### src/rtl/clock_set_ctrl.sv
// clock_set_ctrl: RUN/SET controller for a BCD time-of-day clock.
//   clk, rst            : system clock, asynchronous active-high reset
//   tick_1ms, tick_1hz  : one-cycle timing strobes
//   btn_mode/next/up/down : debounced, clk-synchronous button levels
//   set_mode            : 1 while editing (SET), 0 while running (RUN)
//   run_en              : registered tick_1hz, only in RUN
//   field_idx, set_en   : selected field and its one-hot enable (SET only)
//   incr, decr          : single-cycle step pulses, with hold-to-repeat
//   blink               : blank strobe for the selected field while in SET
module clock_set_ctrl #(
  parameter int unsigned NUM_FIELDS   = 6,
  parameter int unsigned REPEAT_DELAY = 500,
  parameter int unsigned REPEAT_RATE  = 100,
  parameter int unsigned TIMEOUT      = 30,
  parameter int unsigned BLINK_HALF   = 250
) (
  input  logic                  clk,
  input  logic                  rst,
  input  logic                  tick_1ms,
  input  logic                  tick_1hz,
  input  logic                  btn_mode,
  input  logic                  btn_next,
  input  logic                  btn_up,
  input  logic                  btn_down,
  output logic                  set_mode,
  output logic                  run_en,
  output logic [2:0]            field_idx,
  output logic [NUM_FIELDS-1:0] set_en,
  output logic                  incr,
  output logic                  decr,
  output logic                  blink
);

  localparam logic [0:0] ST_RUN = 1'b0;
  localparam logic [0:0] ST_SET = 1'b1;

  localparam logic [1:0] RP_IDLE   = 2'd0;
  localparam logic [1:0] RP_DELAY  = 2'd1;
  localparam logic [1:0] RP_REPEAT = 2'd2;

  localparam int unsigned RMAX = (REPEAT_DELAY > REPEAT_RATE) ? REPEAT_DELAY : REPEAT_RATE;
  localparam int unsigned RW   = $clog2(RMAX + 1);
  localparam int unsigned TW   = $clog2(TIMEOUT + 1);
  localparam int unsigned BW   = $clog2(BLINK_HALF + 1);

  localparam logic [RW-1:0] DLY_END  = RW'(REPEAT_DELAY - 1);
  localparam logic [RW-1:0] RATE_END = RW'(REPEAT_RATE - 1);
  localparam logic [TW-1:0] TMO_END  = TW'(TIMEOUT);
  localparam logic [BW-1:0] BLK_END  = BW'(BLINK_HALF - 1);
  localparam logic [2:0]    FLD_END  = 3'(NUM_FIELDS - 1);

  logic [0:0]            state, state_nx;
  logic                  armed;
  logic                  prev_mode, prev_next, prev_up, prev_down;
  logic                  mode_press, next_press, up_press, down_press;
  logic                  stay_set, up_ok, dn_ok, rep_hold, rep_fire, activity;
  logic [2:0]            field_nx;
  logic [NUM_FIELDS-1:0] set_en_nx;
  logic [1:0]            rep_state, rep_state_nx;
  logic [RW-1:0]         rep_cnt, rep_cnt_nx;
  logic                  rep_up, rep_up_nx;
  logic [TW-1:0]         tmo_cnt, tmo_cnt_nx;
  logic [BW-1:0]         blk_cnt, blk_cnt_nx;
  logic                  blink_nx, incr_nx, decr_nx, run_en_nx;

  assign set_mode = state[0];

  always_comb begin
    // armed is low for the first cycle after reset so held buttons are not presses
    mode_press = armed & btn_mode & ~prev_mode;
    next_press = armed & btn_next & ~prev_next;
    up_press   = armed & btn_up   & ~prev_up;
    down_press = armed & btn_down & ~prev_down;

    state_nx = state;
    if (mode_press)
      state_nx = (state == ST_RUN) ? ST_SET : ST_RUN;
    else if (state == ST_SET && tmo_cnt == TMO_END)
      state_nx = ST_RUN;

    // editing actions only apply when SET is both current and next state,
    // which is how a mode press suppresses simultaneous edits
    stay_set = (state == ST_SET) && (state_nx == ST_SET);

    field_nx = field_idx;
    if (!stay_set)
      field_nx = '0;
    else if (next_press)
      field_nx = (field_idx == FLD_END) ? '0 : field_idx + 3'd1;

    set_en_nx = '0;
    for (int unsigned i = 0; i < NUM_FIELDS; i++)
      set_en_nx[i] = (state_nx == ST_SET) && (field_nx == 3'(i));

    up_ok = stay_set & up_press & ~btn_down;
    dn_ok = stay_set & down_press & ~btn_up;

    rep_hold = stay_set & ~next_press &
               (rep_up ? (btn_up & ~btn_down) : (btn_down & ~btn_up));

    rep_state_nx = rep_state;
    rep_cnt_nx   = rep_cnt;
    rep_up_nx    = rep_up;
    rep_fire     = 1'b0;
    // a fresh press always restarts the delay, even if an old hold is active
    if ((up_ok | dn_ok) & ~next_press) begin
      rep_state_nx = RP_DELAY;
      rep_cnt_nx   = '0;
      rep_up_nx    = up_ok;
    end else if (rep_state != RP_IDLE && !rep_hold) begin
      rep_state_nx = RP_IDLE;
      rep_cnt_nx   = '0;
    end else if (rep_state == RP_DELAY && tick_1ms) begin
      if (rep_cnt == DLY_END) begin
        rep_fire     = 1'b1;
        rep_state_nx = RP_REPEAT;
        rep_cnt_nx   = '0;
      end else begin
        rep_cnt_nx = rep_cnt + 1'b1;
      end
    end else if (rep_state == RP_REPEAT && tick_1ms) begin
      if (rep_cnt == RATE_END) begin
        rep_fire   = 1'b1;
        rep_cnt_nx = '0;
      end else begin
        rep_cnt_nx = rep_cnt + 1'b1;
      end
    end

    incr_nx = up_ok | (rep_fire & rep_up);
    decr_nx = dn_ok | (rep_fire & ~rep_up);

    activity = mode_press | next_press | up_press | down_press | btn_up | btn_down;
    tmo_cnt_nx = tmo_cnt;
    if (!stay_set || activity)
      tmo_cnt_nx = '0;
    else if (tick_1hz && tmo_cnt != TMO_END)
      tmo_cnt_nx = tmo_cnt + 1'b1;

    blk_cnt_nx = blk_cnt;
    blink_nx   = blink;
    if (!stay_set) begin
      blk_cnt_nx = '0;
      blink_nx   = 1'b0;
    end else if (tick_1ms) begin
      if (blk_cnt == BLK_END) begin
        blk_cnt_nx = '0;
        blink_nx   = ~blink;
      end else begin
        blk_cnt_nx = blk_cnt + 1'b1;
      end
    end

    run_en_nx = tick_1hz & (state_nx == ST_RUN);
  end

  always_ff @(posedge clk or posedge rst) begin
    if (rst) begin
      state     <= ST_RUN;
      armed     <= 1'b0;
      prev_mode <= 1'b0;
      prev_next <= 1'b0;
      prev_up   <= 1'b0;
      prev_down <= 1'b0;
      field_idx <= '0;
      set_en    <= '0;
      rep_state <= RP_IDLE;
      rep_cnt   <= '0;
      rep_up    <= 1'b0;
      tmo_cnt   <= '0;
      blk_cnt   <= '0;
      blink     <= 1'b0;
      incr      <= 1'b0;
      decr      <= 1'b0;
      run_en    <= 1'b0;
    end else begin
      state     <= state_nx;
      armed     <= 1'b1;
      prev_mode <= btn_mode;
      prev_next <= btn_next;
      prev_up   <= btn_up;
      prev_down <= btn_down;
      field_idx <= field_nx;
      set_en    <= set_en_nx;
      rep_state <= rep_state_nx;
      rep_cnt   <= rep_cnt_nx;
      rep_up    <= rep_up_nx;
      tmo_cnt   <= tmo_cnt_nx;
      blk_cnt   <= blk_cnt_nx;
      blink     <= blink_nx;
      incr      <= incr_nx;
      decr      <= decr_nx;
      run_en    <= run_en_nx;
    end
  end

endmodule

### config.mk
export PLATFORM = ihp-sg13g2
export DESIGN_NAME = clock_set_ctrl
export DESIGN_NICKNAME = d
export VERILOG_FILES = /design/src/rtl/clock_set_ctrl.sv
export SDC_FILE = /design/constraint.sdc
export NUM_CORES = 1
export LEC_CHECK = 0
export BUFFER_PORTS_ARGS = -buffer_cell sg13g2_buf_4
export CORE_MARGIN = 22
export CORE_UTILIZATION = 58
export DETAILED_ROUTE_END_ITERATION = 10
export HOLD_SLACK_MARGIN = 0.03
export PLACE_DENSITY = 0.85
export SLEW_MARGIN = 20
export SYNTH_ARGS = -nofsm -noshare
export SYNTH_HDL_FRONTEND = slang
export SYNTH_SLANG_ARGS = --single-unit
### constraint.sdc
create_clock -name clk -period 1.5 [get_ports clk]
set_input_delay 0.375 -clock clk [delete_from_list [all_inputs] [get_ports clk]]
set_output_delay 0.375 -clock clk [all_outputs]
set_load 0.005 [all_outputs]
==> impl_metrics.json <==
{
  "fillers": 308,
  "row_count": 21,
  "required_ps": 1610,
  "syn-num-nets": 231,
  "grt_max_degree": 9,
  "drt_iter0_markers": 107,
  "cts_tree": "done",
  "first_pass_iters": 5,
  "synth_most_common_cell": "dfrbpq_1",
  "clk_path_buf_depth": 2,
  "dr_total_vias": 1611,
  "leakage_nw": 150,
  "synth_common_cells": "dfrbpq_1 (44), nor2_1 (28), inv_1 (17), xnor2_1 (15)",
  "syn_avg_cell_area_um2": 17.3,
  "rrSetupSlack_ps": 220,
  "ys_ff_latch": 44,
  "finalWeightedCongestion": 0.507,
  "cp-end-kind": "register",
  "taps": 0,
  "slew_headroom_pct": 88.6,
  "drv_slew": 0,
  "grt.overflow.total": 0,
  "cts_sinks": 44,
  "nets": 275,
  "die_w_um": 126,
  "viasPerCell": 5.99,
  "cap_violations": 0,
  "core_area_mm2": 0.00644,
  "synth_comb_area_leader": "simple AND/OR/NAND/NOR gates",
  "status": "completed",
  "grt_use_total_pct": 5.59,
  "cts-htree-levels": 3,
  "drv_fanout": 0,
  "powerDensity_mw_per_mm2": 544,
  "clk_pin_slew_ps": 40,
  "synth-compound-area-share_pct": 7.94,
  "fin_skew_ps": 3.99,
  "hold_class": "in -> reg",
  "routed_wl_mm": 5.87,
  "postCtsSetupRepairBufs": 0,
  "syn2layout_area_growth_pct": 14.4,
  "holdBufCountCts": 0,
  "ys_types": 29,
  "crit_type": "reg -> reg",
  "grt_antenna_before_repair": 0,
  "worstPathArrival_ps": 1390,
  "insertion_delay_ps": 230,
  "tightest_slew_ps": 286,
  "die_area_mm2": 0.0158,
  "period_minus_slack_ps": 1280,
  "portBuffers": 21,
  "cts_resized": 0,
  "synth_area_mm2": 0.00386,
  "root_buffer": "buf_4",
  "hold_violations": 0,
  "numCtsBuffers": 9,
  "synth_top_area_share_pct": 55.8,
  "synth_cells": 223,
  "chipHeight_um": 126,
  "drc_errors": 0,
  "synthSimpleGateAreaFrac_pct": 24.3,
  "drive_gt1_share_pct": 13.0,
  "grt_pass1_wl_mm": 9.81,
  "wire_per_inst_um": 21.8,
  "timing.fmax_mhz": 782,
  "pin_count": 22,
  "ys_warn_count": 1,
  "utilization_pct": 68.6,
  "rsz0062_at_grt": "no",
  "worstPathMaxFanout": 4,
  "place_hpwl_mm": 4.56,
  "synth_flop_cell": "dfrbpq_1",
  "cp-start-kind": "register",
  "drtAntennaViolNets": 0,
  "yosysSeqAreaShare_pct": 55.8,
  "tns_ps": 0,
  "synthXorXnorAreaFrac_pct": 7.52,
  "ys_top_cells_by_area": "dfrbpq_1 (56%), xnor2_1 (5.6%), nor2_1 (5.3%)",
  "yosysTopAreaCell": "dfrbpq_1",
  "vdd_drop_max_mv": 2.91,
  "fin_total_pwr_w": 0.00240,
  "finalCritPeriodShare_pct": 85.2,
  "start_util_pct": 60.0,
  "first_global_vias": 1623,
  "antenna_cells": 0,
  "setup_violations": 0,
  "synth_mux_area_share_pct": 0.470
}
-- kinds of logic after synthesis --
| logic type | after synthesis |
|---|---|
| and+or+nand+nor | 104 |
| buffers and inverters | 23 |
| muxes | 1 |
| other | 1 |
| AOI/OAI and AO/OA | 30 |
| DFF | 44 |
| xor gates and xnor gates | 20 |
-- power by group --
group | switching [W] | internal [W]
clock network | 0.000253 | 0.000228
registers | 0.0000458 | 0.00167
logic | 0.000112 | 0.0000974
-- registers in the layout, summed over array words and instances, names as in the netlist, 2 cells and up --
register and cells:
rep_state 2, field_idx 3, tmo_cnt 5, rep_cnt 9, set_en 6, blk_cnt 8
-- stage by stage --
stage	area, µm²	std cells	setup slack, ps	hold slack, ps
finish	4420	269	222	239
global route	4420	269	115	210
CTS	4420	269	220	233
detailed placement	4270	256	38.6	310
global placement	4270	256	102	298
floorplan	3860	223	149	281
-- layer usage --
metal   vias to the layer above  global-route usage (%)  wire length [µm]
Metal5                        -                       0                 0
Metal4                        0                       0                91
Metal3                       28                    7.91              2380
Metal2                      702                    15.4              3400
Metal1                      881                       -                 -
-- cells in the final DEF (no fill, tap or decap), types with 6 or more instances in the layout --
cell      netlist  final
xnor2_1        15     15
o21ai_1         9      9
buf_1           4     14
nand4_1         8      8
buf_4           1     30
nor3_1          8      8
nand3b_1        6      6
nand2b_1        6      6
nand3_1        13     13
a21oi_1        13     13
nand2_1        12     12
dfrbpq_1       44     44
inv_1          17     21
and2_1          7      7
nor2_1         28     28
-- final cells by class --
cell class                      count  area [µm²]  area share [%]
Clock buffer                        9         131            2.96
Clock inverter                      4        21.8           0.493
Inverter                           17        92.5            2.09
Multi-Input combinational cell    155        1550            35.2
Sequential cell                    44        2160            48.8
Tie cell                            1        7.26           0.164
Timing Repair Buffer               39         457            10.3
-- critical path: stages, from the launching register on --
cell and delay (ps):
dfrbpq_1 210, and4_2 120, a221oi_1 230, nand3_1 190
a221oi_1 270, and2_1 140
-- worst paths after layout --
path	startpoint	endpoint	depth (start not counted)
setup / recovery	tmo_cnt[1]	rep_cnt[5]	5
hold / removal	btn_mode	prev_mode	1
setup reg to reg	tmo_cnt[1]	rep_cnt[5]	5
hold reg to reg	tmo_cnt[4]	tmo_cnt[4]	2
max in group asynchronous	rst	set_en[3]	4
min in group asynchronous	rst	blk_cnt[5]	2
Note: power is estimated with default switching activity, not from simulation.
